[src/rtl/alarm_sequencer.sv]
// Alarm ring/snooze/stop sequencer: one-cycle registered outputs, no backpressure (strobe/level driven).
// Define HOURLY_CHIME_EN to add the top-of-hour CHIME state (two 1 Hz ticks of steady 512 Hz).
module alarm_sequencer #(
  parameter int unsigned RING_SECONDS   = 60,
  parameter int unsigned SNOOZE_MINUTES = 5,
  parameter int unsigned MAX_SNOOZE     = 3
) (
  input  logic        clk,
  input  logic        rst,
  input  logic        tick_1hz,
  input  logic        tick_4hz,
  input  logic [23:0] time_bcd,
  input  logic [23:0] alarm_bcd,
  input  logic        alarm_on,
  input  logic        snooze,
  input  logic        stop,
  output logic        beep512_en,
  output logic        beep1k_en,
  output logic        ringing,
  output logic        snoozed
);

  localparam logic [7:0] RING_LAST   = 8'(RING_SECONDS - 1);
  localparam logic [9:0] SNOOZE_LOAD = 10'(SNOOZE_MINUTES * 60);
  localparam logic [2:0] SNOOZE_MAX  = 3'(MAX_SNOOZE);

`ifdef HOURLY_CHIME_EN
  typedef enum logic [1:0] {IDLE, RING, SNOOZE, CHIME} state_t;
`else
  typedef enum logic [1:0] {IDLE, RING, SNOOZE} state_t;
`endif

  state_t      state_q, state_d;
  logic [1:0]  phase_q, phase_d;
  logic [7:0]  ring_cnt_q, ring_cnt_d;
  logic [9:0]  cdown_q, cdown_d;
  logic [2:0]  snz_cnt_q, snz_cnt_d;
  logic        eq_q, armed_q, snooze_q, stop_q;
  logic        beep512_q, beep1k_q, ringing_q, snoozed_q;

  logic        time_eq, alarm_evt, snooze_edge, stop_edge;

  // The edge is taken on time equality alone so that re-enabling alarm_on while
  // the clock still sits on the alarm second does not ring; armed_q masks the
  // first cycle after reset so a match present at release cannot form an edge.
  assign time_eq     = (time_bcd == alarm_bcd);
  assign alarm_evt   = time_eq & ~eq_q & alarm_on & armed_q;
  assign snooze_edge = snooze & ~snooze_q;
  assign stop_edge   = stop & ~stop_q;

`ifdef HOURLY_CHIME_EN
  logic top_q, chime_cnt_q, chime_cnt_d, top_of_hour, chime_evt;
  assign top_of_hour = (time_bcd[15:0] == 16'h0000);
  assign chime_evt   = top_of_hour & ~top_q & armed_q;
`endif

  always_comb begin
    state_d    = state_q;
    phase_d    = phase_q;
    ring_cnt_d = ring_cnt_q;
    cdown_d    = cdown_q;
    snz_cnt_d  = snz_cnt_q;
`ifdef HOURLY_CHIME_EN
    chime_cnt_d = chime_cnt_q;
`endif
    case (state_q)
      IDLE: begin
        if (alarm_evt) begin
          state_d    = RING;
          phase_d    = 2'd0;
          ring_cnt_d = 8'd0;
          snz_cnt_d  = 3'd0;
        end
`ifdef HOURLY_CHIME_EN
        else if (chime_evt) begin
          state_d     = CHIME;
          chime_cnt_d = 1'b0;
        end
`endif
      end
      RING: begin
        if (!alarm_on || stop_edge) begin
          state_d = IDLE;
        end else if (snooze_edge) begin
          if (snz_cnt_q < SNOOZE_MAX) begin
            state_d   = SNOOZE;
            snz_cnt_d = snz_cnt_q + 3'd1;
            cdown_d   = SNOOZE_LOAD;
          end else begin
            state_d = IDLE;
          end
        end else if (tick_1hz && (ring_cnt_q >= RING_LAST)) begin
          state_d = IDLE;
        end else begin
          if (tick_1hz && (ring_cnt_q != 8'hFF)) ring_cnt_d = ring_cnt_q + 8'd1;
          if (tick_4hz) phase_d = phase_q + 2'd1;
        end
      end
      SNOOZE: begin
        if (!alarm_on || stop_edge) begin
          state_d = IDLE;
        end else if (tick_1hz) begin
          if (cdown_q <= 10'd1) begin
            state_d    = RING;
            cdown_d    = 10'd0;
            ring_cnt_d = 8'd0;
            phase_d    = 2'd0;
          end else begin
            cdown_d = cdown_q - 10'd1;
          end
        end
      end
`ifdef HOURLY_CHIME_EN
      CHIME: begin
        // The chime ignores alarm_on; only a real alarm event or stop cuts it short.
        if (alarm_evt) begin
          state_d    = RING;
          phase_d    = 2'd0;
          ring_cnt_d = 8'd0;
          snz_cnt_d  = 3'd0;
        end else if (stop_edge) begin
          state_d = IDLE;
        end else if (tick_1hz) begin
          if (chime_cnt_q) state_d = IDLE;
          else             chime_cnt_d = 1'b1;
        end
      end
`endif
      default: state_d = IDLE;
    endcase
  end

  always_ff @(posedge clk or negedge rst) begin
    if (!rst) begin
      state_q    <= IDLE;
      phase_q    <= 2'd0;
      ring_cnt_q <= 8'd0;
      cdown_q    <= 10'd0;
      snz_cnt_q  <= 3'd0;
      eq_q       <= 1'b0;
      armed_q    <= 1'b0;
      snooze_q   <= 1'b0;
      stop_q     <= 1'b0;
      beep512_q  <= 1'b0;
      beep1k_q   <= 1'b0;
      ringing_q  <= 1'b0;
      snoozed_q  <= 1'b0;
    end else begin
      state_q    <= state_d;
      phase_q    <= phase_d;
      ring_cnt_q <= ring_cnt_d;
      cdown_q    <= cdown_d;
      snz_cnt_q  <= snz_cnt_d;
      eq_q       <= time_eq;
      armed_q    <= 1'b1;
      snooze_q   <= snooze;
      stop_q     <= stop;
      ringing_q  <= (state_d == RING);
      snoozed_q  <= (state_d == SNOOZE);
      beep1k_q   <= (state_d == RING) && (phase_d == 2'd0);
`ifdef HOURLY_CHIME_EN
      beep512_q  <= ((state_d == RING) && (phase_d == 2'd1)) || (state_d == CHIME);
`else
      beep512_q  <= (state_d == RING) && (phase_d == 2'd1);
`endif
    end
  end

`ifdef HOURLY_CHIME_EN
  always_ff @(posedge clk or negedge rst) begin
    if (!rst) begin
      top_q       <= 1'b0;
      chime_cnt_q <= 1'b0;
    end else begin
      top_q       <= top_of_hour;
      chime_cnt_q <= chime_cnt_d;
    end
  end
`endif

  assign beep512_en = beep512_q;
  assign beep1k_en  = beep1k_q;
  assign ringing    = ringing_q;
  assign snoozed    = snoozed_q;

endmodule

[config.mk]
export PLATFORM = ihp-sg13g2
export DESIGN_NAME = alarm_sequencer
export DESIGN_NICKNAME = d
export VERILOG_FILES = /design/src/rtl/alarm_sequencer.sv
export SDC_FILE = /design/constraint.sdc
export NUM_CORES = 1
export LEC_CHECK = 0
export ABC_AREA = 1
export BUFFER_PORTS_ARGS = -buffer_cell sg13g2_buf_2
export CORE_MARGIN = 25
export CORE_UTILIZATION = 25
export DETAILED_ROUTE_END_ITERATION = 10
export PLACE_DENSITY = 0.5
export REMOVE_ABC_BUFFERS = 1
export SLEW_MARGIN = 0
export SYNTH_ARGS = -nofsm -noshare
export SYNTH_HDL_FRONTEND = slang
export SYNTH_SLANG_ARGS = --single-unit
export TNS_END_PERCENT = 100
[constraint.sdc]
create_clock -name clk -period 1.7 [get_ports clk]
set_clock_uncertainty 0.1 [all_clocks]
set_input_delay 0.085 -clock clk [delete_from_list [all_inputs] [get_ports clk]]
set_output_delay 0.085 -clock clk [all_outputs]
set_load 0.1 [all_outputs]
* Word-level counts from Yosys, hierarchy flattened
Index checks and enable logic that the tools add are counted.
Storage, ports and cells: bits in registers 33, bits of input ports 55, output and inout bits 4
Operators by class: add/subtract/negate cells 4, $lt $le $gt $ge 3, equality and inequality tests 17, multiplexer cells 39, bitwise logic cells 8, reduce and logical (&&, ||, !) cells 14
Operators by type and width (number):
- $mux 8 | 8
- $mux 10 | 6
- $mux 2 | 16
- $eq 24x24->1 | 1
- $pmux 8 s3 | 1
- $ne 2x2->1 const B | 10
- $pmux 10 s2 | 1
- $mux 3 | 4
- $pmux 2 s3 | 2
- $le 10x1->1 const B | 1
- $sub 10x1->10 const B | 1
- $reduce_and 9->1 | 1
- $add 8x1->8 const B | 1
- $ge 8x6->1 const B | 1
- $ne 8x8->1 const B | 1
- $eq 2x1->1 const B | 3
- $pmux 3 s2 | 1
- $reduce_and 6->1 | 1
- $and 1x1->1 | 5
- $reduce_and 5->1 | 1
- $eq 2x2->1 const B | 2
- $logic_and 1x1->1 | 4
- $logic_not 2->1 | 2
- $reduce_bool 2->1 | 2
- 7 further kinds | 9

* Depth between registers and ports, before layout
Gate-level depths: netlist of run 1.
word-level depth 8, depth in mapped cells 14, depth with buffers taken out 13

* Worst setup path before layout of run 1
No wires, ideal clock.
kind reg-to-reg, from register snoozed (netlist name), to register cdown_q[7], arrival 1.327 ns, setup slack 0.146 ns, stages on the path, launching flop included 11, path buffers 0, cells stage by stage dfrbpq_1 -> inv_4 -> nor2_2 -> inv_4 -> nor2_2 -> o21ai_1 -> nor2_2 -> inv_4 -> nor2_2 -> inv_1 -> o21ai_1
RTL lines:
- to (signal assigned) | line 152 | cdown_q <= cdown_d;
- to (decl) | line 36 | logic [9:0] cdown_q, cdown_d;

* Final worst setup path of run 1
from register cdown_q[7], to register beep1k_q (netlist: beep1k_en)
On the way: longest elaborated chain between the ends 7, elaborated cells between the ends (all ways) 12, classes of those cells order compare: 1; eq/ne: 1; mux: 8; reduce/logical: 2
Ends and longest elaborated chain:
- $le 10x1->1 (*) | line 103 | if (cdown_q <= 10'd1) begin
- $mux 2 | line 103
- $mux 2 | line 102 | end else if (tick_1hz) begin
- $mux 2 | line 100 | if (!alarm_on || stop_edge) begin
- $pmux 2 s3 | line 66 | case (state_q)
- $eq 2x1->1 / $logic_not 2->1 (equally long branches) | line 160 | beep1k_q <= (state_d == RING) && (phase_d == 2'd0);
- $logic_and 1x1->1 (*) | line 160
- to (signal assigned) | line 160
- to (decl) | line 39 | logic beep512_q, beep1k_q, ringing_q, snoozed_q;
Every way passes the cells marked *; elsewhere a longest branch is shown, timed or not. A chain may end at the register's enable or synchronous reset.

==> results.toml, run 1 <==
[logic_synthesis]
ys_types = 24
yosysMostFrequentCell = "nand2_1"
ys_top_cells_by_area = "dfrbpq_1, xnor2_1, nand2_1"
avgSynthCellArea_sq_um = 13.9
syn_inst = 251
ys_seq_area_frac = 0.436
synth_area_sq_mm = 0.00348
synth_ff_type = "dfrbpq_1"
yosys_warnings = 1
yosysTopAreaCell = "dfrbpq_1"
ys_ff_latch = 31
synth_top_area_share = 0.436
ys_top_cells_by_count = "nand2_1, dfrbpq_1, inv_1"

[floorplan]
ios = 59
start_util = 0.262
die_height_microns = 168
die_x_microns = 168
core_sq_mm = 0.0133
die_area_sq_mm = 0.0282
fp-row-count = 30
tap_cells = 0

[run]
drv_cap = 0

[sta]
period_minus_slack_ns = 1.44
worst_hold_slack_ns = 0.0534
drv_fanout = 0
min_period_over_period = 0.848
fin_setup_tns_ns = 0
max_freq_mhz = 694
worst_pin_slew_ns = 0.235
hold_viol = 0
rsz0062_at_grt = "false"
final_max_slew_viol_count = 0
max_slew_margin = 0.906
setup_violations = 0

[drt]
wl_metal3_microns = 2850
drt_pre_antenna_iters = 4
wirelength_metal2_microns = 4440
num_vias = 1703
drc = 0
routedWlPerCell_microns = 22.3
wl_metal4_microns = 31
viasPerCell = 5.19
wl_microns = 7320
drtIter0Drc = 36
ant_nets = 0

[hold_path]
min_path_type = "input port to flip-flop"

[critical_path]
arrival_ns = 1.44
critical_path_buf_inv_count = 1
worstSetupPathType = "flip-flop to flip-flop"
crit_path_end_kind = "flip-flop"
crit_family = "simple AND/OR/NAND/NOR gates"
start_kind = "flip-flop"
worst_ep_required_time_ns = 1.70
path_common_cell = "nand2_1"
max_stage_delay_ns = 0.19
cp_slowest_cell = "dfrbpq_1"
cp_max_fo = 5
path_cells = "nor2_1, nand3_1, nor2_2, nand2_2, buf_1, nor2_2, nand2_1, a21oi_1, nand4_1, nand2_1, nand2_1, nor2b_1"

[cells_and_area]
layout.nets = 384
layout-drive-gt1-share = 0.280
final_util = 0.318
antennaDiodeCount = 0
area_growth_pct = 21.5

[global_routing]
grt-ovfl-total = 0
top_usage_layer = "Metal2"
grt_util_metal3 = 0.0558
grt_use_total = 0.0368
antenna_found_initial = 0
grt_pass1_wl_microns = 11300
use_metal4 = 0
grt_pass1_vias = 1786
grt_max_degree = 9
use_metal2 = 0.0958

[clock_tree]
clk_latency_ns = 0.22
cts_setup_buffers = 0
clockBufferDepth = 2
hold_buffers = 3
htree_levels = 3
cts_resized = 0
numCtsBuffers = 9
path_clk_slew_ns = 0.04
cts_tree = "done"
cts-root-buf = "buf_4"
cts.sinks = 31

[placed_design]
gp_congestion = 0.494
dp_hpwl_microns = 6160
port_buffers = 58

[pwr]
power.leakage_nw = 577
p_per_area_mw_per_mm2 = 370
peakVddDrop_uv = 5630

[status]
outcome = "complete, no violations"
[final cells by class]
| type | count | area, sq um |
|---|---|---|
| inverters | 37 | 232 |
| repair buffers | 69 | 635 |
| clock buffers | 9 | 131 |
| clock inverters | 1 | 5.44 |
| multi-input cells | 180 | 1700 |
| flip-flops and latches | 31 | 1520 |
| tie cells | 1 | 7.26 |
| fillers | 930 | 9050 |
[power by group]
group / total [mW] / switching (mW) / internal [mW]
Clock: 0.367 / 0.171 / 0.195
Combinational: 0.161 / 0.0764 / 0.0848
Sequential: 1.04 / 0.0156 / 1.02
Total: 1.57 / 0.263 / 1.30
[cell usage in the layout (no fill, tap or decap)]
master         count
nor3_1             2
nor2_2            10
and2_1             6
buf_1              7
dfrbpq_1          31
buf_2             59
xor2_1             2
xnor2_1           23
nand2b_1           2
nand2_2            4
nor2_1            26
tiehi              1
nand4_1            3
buf_4              9
a21oi_2            1
nand2_1           39
inv_2              5
a21oi_1           17
dlygate4sd3_1      3
inv_4              4
nand3b_1           2
nor2b_1            8
nand3_1           12
inv_1             29
o21ai_1           21
a22oi_1            2
[cell families (layout without fill, tap and decap cells)]
kind of cell | count (synthesis) | count (layout) | synth area share
AO/OA/AOI/OAI | 41 | 41 | 0.109
XOR/XNOR | 25 | 25 | 0.104
buffers and inverters | 39 | 116 | 0.0735
flip-flops | 31 | 31 | 0.436
other | 1 | 1 | 0.00209
AND/OR/NAND/NOR | 114 | 114 | 0.274
[state kept, by name (all words and copies together) (netlist names)]
signal and flops:
cdown_q 10, ring_cnt_q 8, snz_cnt_q 3, phase_q 2, armed_q 1, beep1k_en 1, beep512_en 1, eq_q 1
snooze_q 1, snoozed 1, state_q 1, stop_q 1
[path summary, 6_finish.rpt]
kind                                           startpoint                         to  slack [ns]  cells past startpoint
worst min register to register  ring_cnt_q[6]$_DFFE_PN0P_  ring_cnt_q[6]$_DFFE_PN0P_        0.17                      1
worst max-delay path               cdown_q[7]$_DFFE_PN0P_        beep1k_en$_DFF_PN0_        0.26                     12
worst min-delay path                             tick_4hz       phase_q[0]$_DFF_PN0_        0.05                      4
worst max register to register     cdown_q[7]$_DFFE_PN0P_        beep1k_en$_DFF_PN0_        0.26                     12
max in group asynchronous                             rst       phase_q[0]$_DFF_PN0_        0.68                      4
min in group asynchronous                             rst     cdown_q[2]$_DFFE_PN0P_        0.35                      2
[per-stage QoR]
stage | setup slack (ns) | cells | cell area, sq um | power [mW]
2_1_floorplan | -0.0551 | 249 | 3460 | 1.13
6_report | 0.259 | 328 | 4230 | 1.57
5_1_grt | 0.102 | 328 | 4230 | 1.64
3_3_place_gp | 0.277 | 315 | 4040 | 1.20
3_5_place_dp | 0.251 | 315 | 4040 | 1.21
4_1_cts | 0.247 | 328 | 4230 | 1.58
[worst register-to-register path: cells and delay by family (launching register included)]
family                 cells  stage delay [ns]
AND/OR/NAND/NOR           10             0.84
buffers and inverters      1             0.13
AO/OA/AOI/OAI              1             0.08
flip-flops                 1             0.19
[layer usage]
layer   up-vias  share of wire
Metal1      972              -
Metal5        -              0
Metal3        8           0.39
Metal4        0         0.0042
Metal2      723           0.61
(Power assumes the default switching activity.)
==> run 2, diff against run 1 <==
==> constraint.sdc (replaced) <==
create_clock -name clk -period 1.45 [get_ports clk]
set_clock_uncertainty 0.1 [all_clocks]
set_input_delay 0.0725 -clock clk [delete_from_list [all_inputs] [get_ports clk]]
set_output_delay 0.0725 -clock clk [all_outputs]
set_load 0.1 [all_outputs]
==> run 2 against run 1 <==
  * Final area rose by 2.7%
  * Critical path type is now input port to flip-flop
  * Clock power rose by 16%
  * Utilization rose by 0.86 points
  * Non-clock buffer count rose by 12
  * Worst setup slack got worse by 0.14 ns
  * Via count rose by 1.1%
  * Die area did not move
  * Largest cell class unchanged
  * Register-to-register slack got worse by 0.13 ns
  * Sequential power rose by 17%
  * Global-route usage fell by 0.069 points
==> results.toml, run 2 (synthesis gave the netlist of run 1 again) <==
[cells_and_area]
layout-drive-gt1-share = 0.303
design_area_sq_mm = 0.00434
reg.largest.list = "cdown_q (10), ring_cnt_q (8), snz_cnt_q (3)"
layout.nets = 396
layout_common_cells = "buf_2, nand2_1, dfrbpq_1, inv_1, nor2_1"
antennaDiodeCount = 0
area_growth_pct = 24.8
layout_commonest_cell = "buf_2"
largest_reg_flops = 10
regMostFlops = "cdown_q"

[floorplan]
core_sq_mm = 0.0133
tap_cells = 0
die_area_sq_mm = 0.0282
fp-row-count = 30
die_height_microns = 168
die_x_microns = 168
ios = 59
start_util = 0.262

[global_routing]
grt_max_degree = 9
grt_pass1_wl_microns = 11200
grt_pass1_vias = 1823
grt-ovfl-total = 0
antenna_found_initial = 0
grt_use_total = 0.0361

[hold_path]
holdCritStartpoint = "tick_4hz"
min_to = "phase_q[0]$_DFF_PN0_"
min_path_type = "input port to flip-flop"
holdPathStages = 4

[critical_path]
ff2ff_path_depth = 12
crit_path_end_kind = "flip-flop"
max_stage_delay_ns = 0.37
worst_ep_required_time_ns = 1.44
cp_slowest_cell = "dlygate4sd3_1"
path_cells = "dlygate4sd3_1, buf_2, a21oi_2, inv_2, o21ai_1, nand3_1, nor2_1, nand3_1, buf_2, inv_4, nand2_1, o21ai_1"
regToRegEndpoint = "ring_cnt_q[5]$_DFFE_PN0P_"
worstSetupPathType = "input port to flip-flop"
critical_path_buf_inv_count = 5
regToRegSetupSlack_ns = 0.13
start_kind = "input port"
crit_family = "buffers and inverters"
r2r-start = "cdown_q[2]$_DFFE_PN0P_"
cp_max_fo = 5
path_depth = 12
arrival_ns = 1.32

[drt]
wl_microns = 7240
ant_nets = 0
drtIter0Drc = 62
num_vias = 1722
drt_pre_antenna_iters = 4
routedWlPerCell_microns = 21.3
viasPerCell = 5.06
drc = 0

[sta]
max_slew_margin = 0.909
worst_pin_slew_ns = 0.228
rsz0062_at_grt = "true"
final_max_slew_viol_count = 0
drv_fanout = 0
setup_violations = 0
worst_hold_slack_ns = 0.0417
max_freq_mhz = 751
period_minus_slack_ns = 1.33
hold_viol = 0
setup_ws_ns = 0.119
min_period_over_period = 0.918

[placed_design]
gp_congestion = 0.495
placed_area_sq_mm = 0.00411
pre_cts_ws_ns = 0.0910
port_buffers = 58
dp_hpwl_microns = 6170

[pwr]
power.leakage_nw = 569
total_power_mw = 1.84
p_per_area_mw_per_mm2 = 423
peakVddDrop_uv = 4660

[clock_tree]
clk_latency_ns = 0.22
clockBufferDepth = 2
numCtsBuffers = 9
cts_tree = "done"
cts-root-buf = "buf_4"
path_clk_slew_ns = 0.04
cts.sinks = 31
htree_levels = 3

[status]
outcome = "complete, no violations"

[run]
drv_cap = 0
-- run 2: changes by cell type in the layout (fill, tap and decap cells not counted) --
cell / delta
buf_1: +10
dfrbpq_1: -3
dfrbpq_2: +3
buf_2: +2
inv_1: -2
inv_2: +2
nand2_1: -2
nand2_2: +2
nor2_1: -2
nor2_2: +2
-- run 2: area by class of cell --
type                    instances  area (sq um)
fillers                       927          8940
inverters                      37           236
tie cells                       1          7.26
clock inverters                 1          5.44
repair buffers                 81           726
flip-flops and latches         31          1520
clock buffers                   9           131
multi-input cells             180          1710
-- run 2: worst max-delay path by stage --
stage	startpoint	end	slack (ns)
floorplan	snoozed$_DFF_PN0_	ring_cnt_q[4]$_DFFE_PN0P_	-0.31
global placement	snoozed$_DFF_PN0_	cdown_q[7]$_DFFE_PN0P_	0.11
detailed placement	cdown_q[7]$_DFFE_PN0P_	ring_cnt_q[5]$_DFFE_PN0P_	0.09
CTS	cdown_q[9]$_DFFE_PN0P_	ring_cnt_q[4]$_DFFE_PN0P_	0.07
global route	ring_cnt_q[1]$_DFFE_PN0P_	beep1k_en$_DFF_PN0_	-0.004
finish	stop	ring_cnt_q[5]$_DFFE_PN0P_	0.12
-- run 2: metal layers --
layer   global-route usage  vias up  routed length [microns]
Metal1                   -      990                        -
Metal2              0.0931      721                     4350
Metal3              0.0554       11                     2840
Metal4                   0        0                       45
Metal5                   0        -                        0
-- run 2: per-stage QoR --
stage	util	TNS [ns]	std cells
after detailed placement	0.309	0	324
final	0.327	0	340
after CTS	0.323	0	337
after floorplan	-	-4.48	249
after global routing	0.327	-0.00641	340
after global placement	0.309	0	324
-- run 2: worst reg2reg max path: stages, from the launching register on --
cell and delay, ns:
dfrbpq_2 0.19, inv_2 0.04, nand3b_1 0.10, nor2_2 0.09
nand2_2 0.09, nand2_2 0.05, nand3_1 0.08, nor2_1 0.07
nand3_1 0.12, buf_2 0.13, inv_4 0.04, nand2_1 0.05
o21ai_1 0.04
-- run 2: timing repair --
action	4_1_cts	5_1_grt
hold endpoints to repair	5	0
gates resized for setup	0	10
endpoints found under the setup margin	0	7
setup buffers	0	3
hold buffers	3	0
-- run 2: power by group --
| group | total [mW] | internal, mW | switching, mW |
|---|---|---|---|
| sequential | 1.22 | 1.20 | 0.0168 |
| clock | 0.424 | 0.228 | 0.195 |
| combinational | 0.193 | 0.102 | 0.0906 |
==> run 3, diff against run 2 <==
--- a/config.mk
+++ b/config.mk
@@ -5,10 +5,11 @@
 export SDC_FILE = /design/constraint.sdc
 export NUM_CORES = 1
 export LEC_CHECK = 0
-export ABC_AREA = 1
 export BUFFER_PORTS_ARGS = -buffer_cell sg13g2_buf_2
+export CAP_MARGIN = 20
 export CORE_MARGIN = 25
 export CORE_UTILIZATION = 25
+export CTS_CLUSTER_SIZE = 8
 export DETAILED_ROUTE_END_ITERATION = 10
 export PLACE_DENSITY = 0.5
 export REMOVE_ABC_BUFFERS = 1
==> run 3 against run 2 <==
  * Combinational power shrank 10%
  * Hold slack worse by 0.0017 ns
  * Clock power increased by 1%
  * Power fell by 4.1%
==> results.toml, run 3 <==
[drt]
viasPerCell = 5.59
wl_microns = 7810
drc = 0
drt_pre_antenna_iters = 4
num_vias = 1715
wl_metal3_microns = 4220
wl_metal4_microns = 39
wirelength_metal2_microns = 3550
ant_nets = 0
drtIter0Drc = 137
routedWlPerCell_microns = 25.4

[floorplan]
tap_cells = 0
ios = 59
die_height_microns = 167
die_x_microns = 167
die_area_sq_mm = 0.0278
fp-row-count = 30
core_sq_mm = 0.0131
start_util = 0.259

[logic_synthesis]
ys_types = 28
yosysMostFrequentCell = "dfrbpq_1"
ys_seq_area_frac = 0.447
synth_area_sq_mm = 0.00340
synth_ff_type = "dfrbpq_1"
synth_top_area_share = 0.447
synth-compound-area-share = 0.132
yosysTopAreaCell = "dfrbpq_1"
synth_comb_area_leader = "simple AND/OR/NAND/NOR gates"
synth.area.mux_share = 0
ys_top_cells_by_count = "dfrbpq_1, o21ai_1, xor2_1"
synth_simple_gate_area_share = 0.273
avgSynthCellArea_sq_um = 15.5
ys_ff_latch = 31
syn_inst = 219
yosys_warnings = 1
synth_xor_area_frac = 0.115
ys_top_cells_by_area = "dfrbpq_1, xor2_1, o21ai_1"

[clock_tree]
path_clk_slew_ns = 0.04
htree_levels = 3
cts.sinks = 31
cts-root-buf = "buf_4"
cts_setup_buffers = 0
cts_tree = "done"
clk_latency_ns = 0.22
numCtsBuffers = 9
clockBufferDepth = 2

[sta]
drv_fanout = 0
worst_pin_slew_ns = 0.237
max_freq_mhz = 735
min_period_over_period = 0.939
hold_viol = 0
period_minus_slack_ns = 1.36
final_max_slew_viol_count = 0
rsz0062_at_grt = "false"
setup_violations = 0
max_slew_margin = 0.906

[cells_and_area]
area_growth_pct = 25.0
multi_input_area_sq_mm = 0.00179
layout_common_cells = "buf_2, dfrbpq_1, o21ai_1, xor2_1, buf_1"
nFillCells = 877
antennaDiodeCount = 0
layout.nets = 363
layout_commonest_cell = "buf_2"
final_util = 0.324
seq_area_sq_mm = 0.00152
largest_reg_flops = 10
regMostFlops = "cdown_q"
reg.largest.list = "cdown_q (10), ring_cnt_q (8), snz_cnt_q (3)"
layout-drive-gt1-share = 0.238

[critical_path]
start_kind = "input port"
worstSetupPathType = "input port to flip-flop"
cp_max_fo = 5
worst_ep_required_time_ns = 1.45
arrival_ns = 1.36
crit_path_end_kind = "flip-flop"

[status]
outcome = "complete, no violations"

[pwr]
p_int_mw = 1.47
p_per_area_mw_per_mm2 = 414
power.leakage_nw = 573
pwr-share-clk = 0.244
switching_share = 0.163
p_comb_frac = 0.098
p_switching_uw = 287
pwr-share-seq = 0.658
peakVddDrop_uv = 8080
total_power_mw = 1.76

[global_routing]
antenna_found_initial = 0
grt_max_degree = 9
grt_pass1_vias = 1872
grt-ovfl-total = 0
grt_pass1_wl_microns = 12300
grt_use_total = 0.0398

[placed_design]
gp_congestion = 0.576
dp_hpwl_microns = 6510
port_buffers = 58

[run]
drv_cap = 0

[hold_path]
min_path_type = "input port to flip-flop"
==> run 3: cell count changes in the layout (fill, tap and decap cells not counted), moves of 9 or more <==
cell and change:
nand2_1 -28, xor2_1 +23, xnor2_1 -21, inv_1 -15, nor2_2 -11, nor4_1 +11
nand2b_1 +9
==> run 3: logic make-up after synthesis <==
family | Yosys count
DFF | 31
and+or+nand+nor | 98
AOI/OAI and AO/OA | 46
xor gates and xnor gates | 27
buffers and inverters | 16
other | 1
==> run 3: worst paths after layout <==
kind	startpoint	to	slack (ns)	cells after the start
max in group asynchronous	rst	cdown_q[3]$_DFFE_PN0P_	0.59	3
max reg2reg	ring_cnt_q[1]$_DFFE_PN0P_	beep1k_en$_DFF_PN0_	0.11	7
max	snooze	beep1k_en$_DFF_PN0_	0.09	8
min in group asynchronous	rst	cdown_q[0]$_DFFE_PN0P_	0.36	2
min	tick_1hz	snoozed$_DFF_PN0_	0.04	4
min reg2reg	ring_cnt_q[6]$_DFFE_PN0P_	ring_cnt_q[6]$_DFFE_PN0P_	0.17	1
==> run 3: worst max-delay path: stages <==
cell and delay (ns):
dlygate4sd3_1 0.36, buf_2 0.09, a221oi_1 0.17, buf_1 0.16, o21ai_1 0.10, xnor2_1 0.11
a22oi_1 0.14, and3_1 0.16
==> run 3: final cells by class <==
cell class,instances,area share
Inverter,11,0.0141
Timing Repair Buffer,83,0.173
Clock inverter,1,0.00128
Tie cell,1,0.00171
Clock buffer,9,0.0308
Sequential cell,31,0.358
Multi-Input combinational cell,171,0.421
==> run 3: repair_timing <==
item | in CTS | in global routing
hold endpoints to repair | 5 | 0
setup endpoints to repair | 0 | 11
hold buffers | 3 | 0
resized for setup | 0 | 3
==> run 3: power by group through the flow <==
| stage | Combinational [mW] | Sequential, mW | Clock, mW |
|---|---|---|---|
| after global routing | 0.193 | 1.16 | 0.491 |
| after global placement | 0.166 | 1.17 | 0 |
| after detailed placement | 0.168 | 1.17 | 0 |
| after floorplan | 0.0794 | 1.17 | 0 |
| after CTS | 0.173 | 1.16 | 0.446 |
| final | 0.173 | 1.16 | 0.429 |
==> run 3: routing by layer <==
metal	vias up	track usage	part of all wire
Metal4	0	0	0.0050
Metal2	749	0.0844	0.45
Metal1	953	-	-
Metal5	-	0	0
Metal3	13	0.0752	0.54
==> run 3: metrics by stage <==
stage	TNS (ns)	std cells	hold WS [ns]	setup slack, ns	cell area (sq um)
6_report	0	307	0.0400	0.0890	4250
5_1_grt	0	307	0.0248	0.00299	4250
4_1_cts	0	307	0.0285	0.0507	4230
3_5_place_dp	-0.129	294	0.0710	-0.0368	4040
3_3_place_gp	-0.122	294	0.0712	-0.0316	4040
2_1_floorplan	-2.15	214	0.00473	-0.226	3360
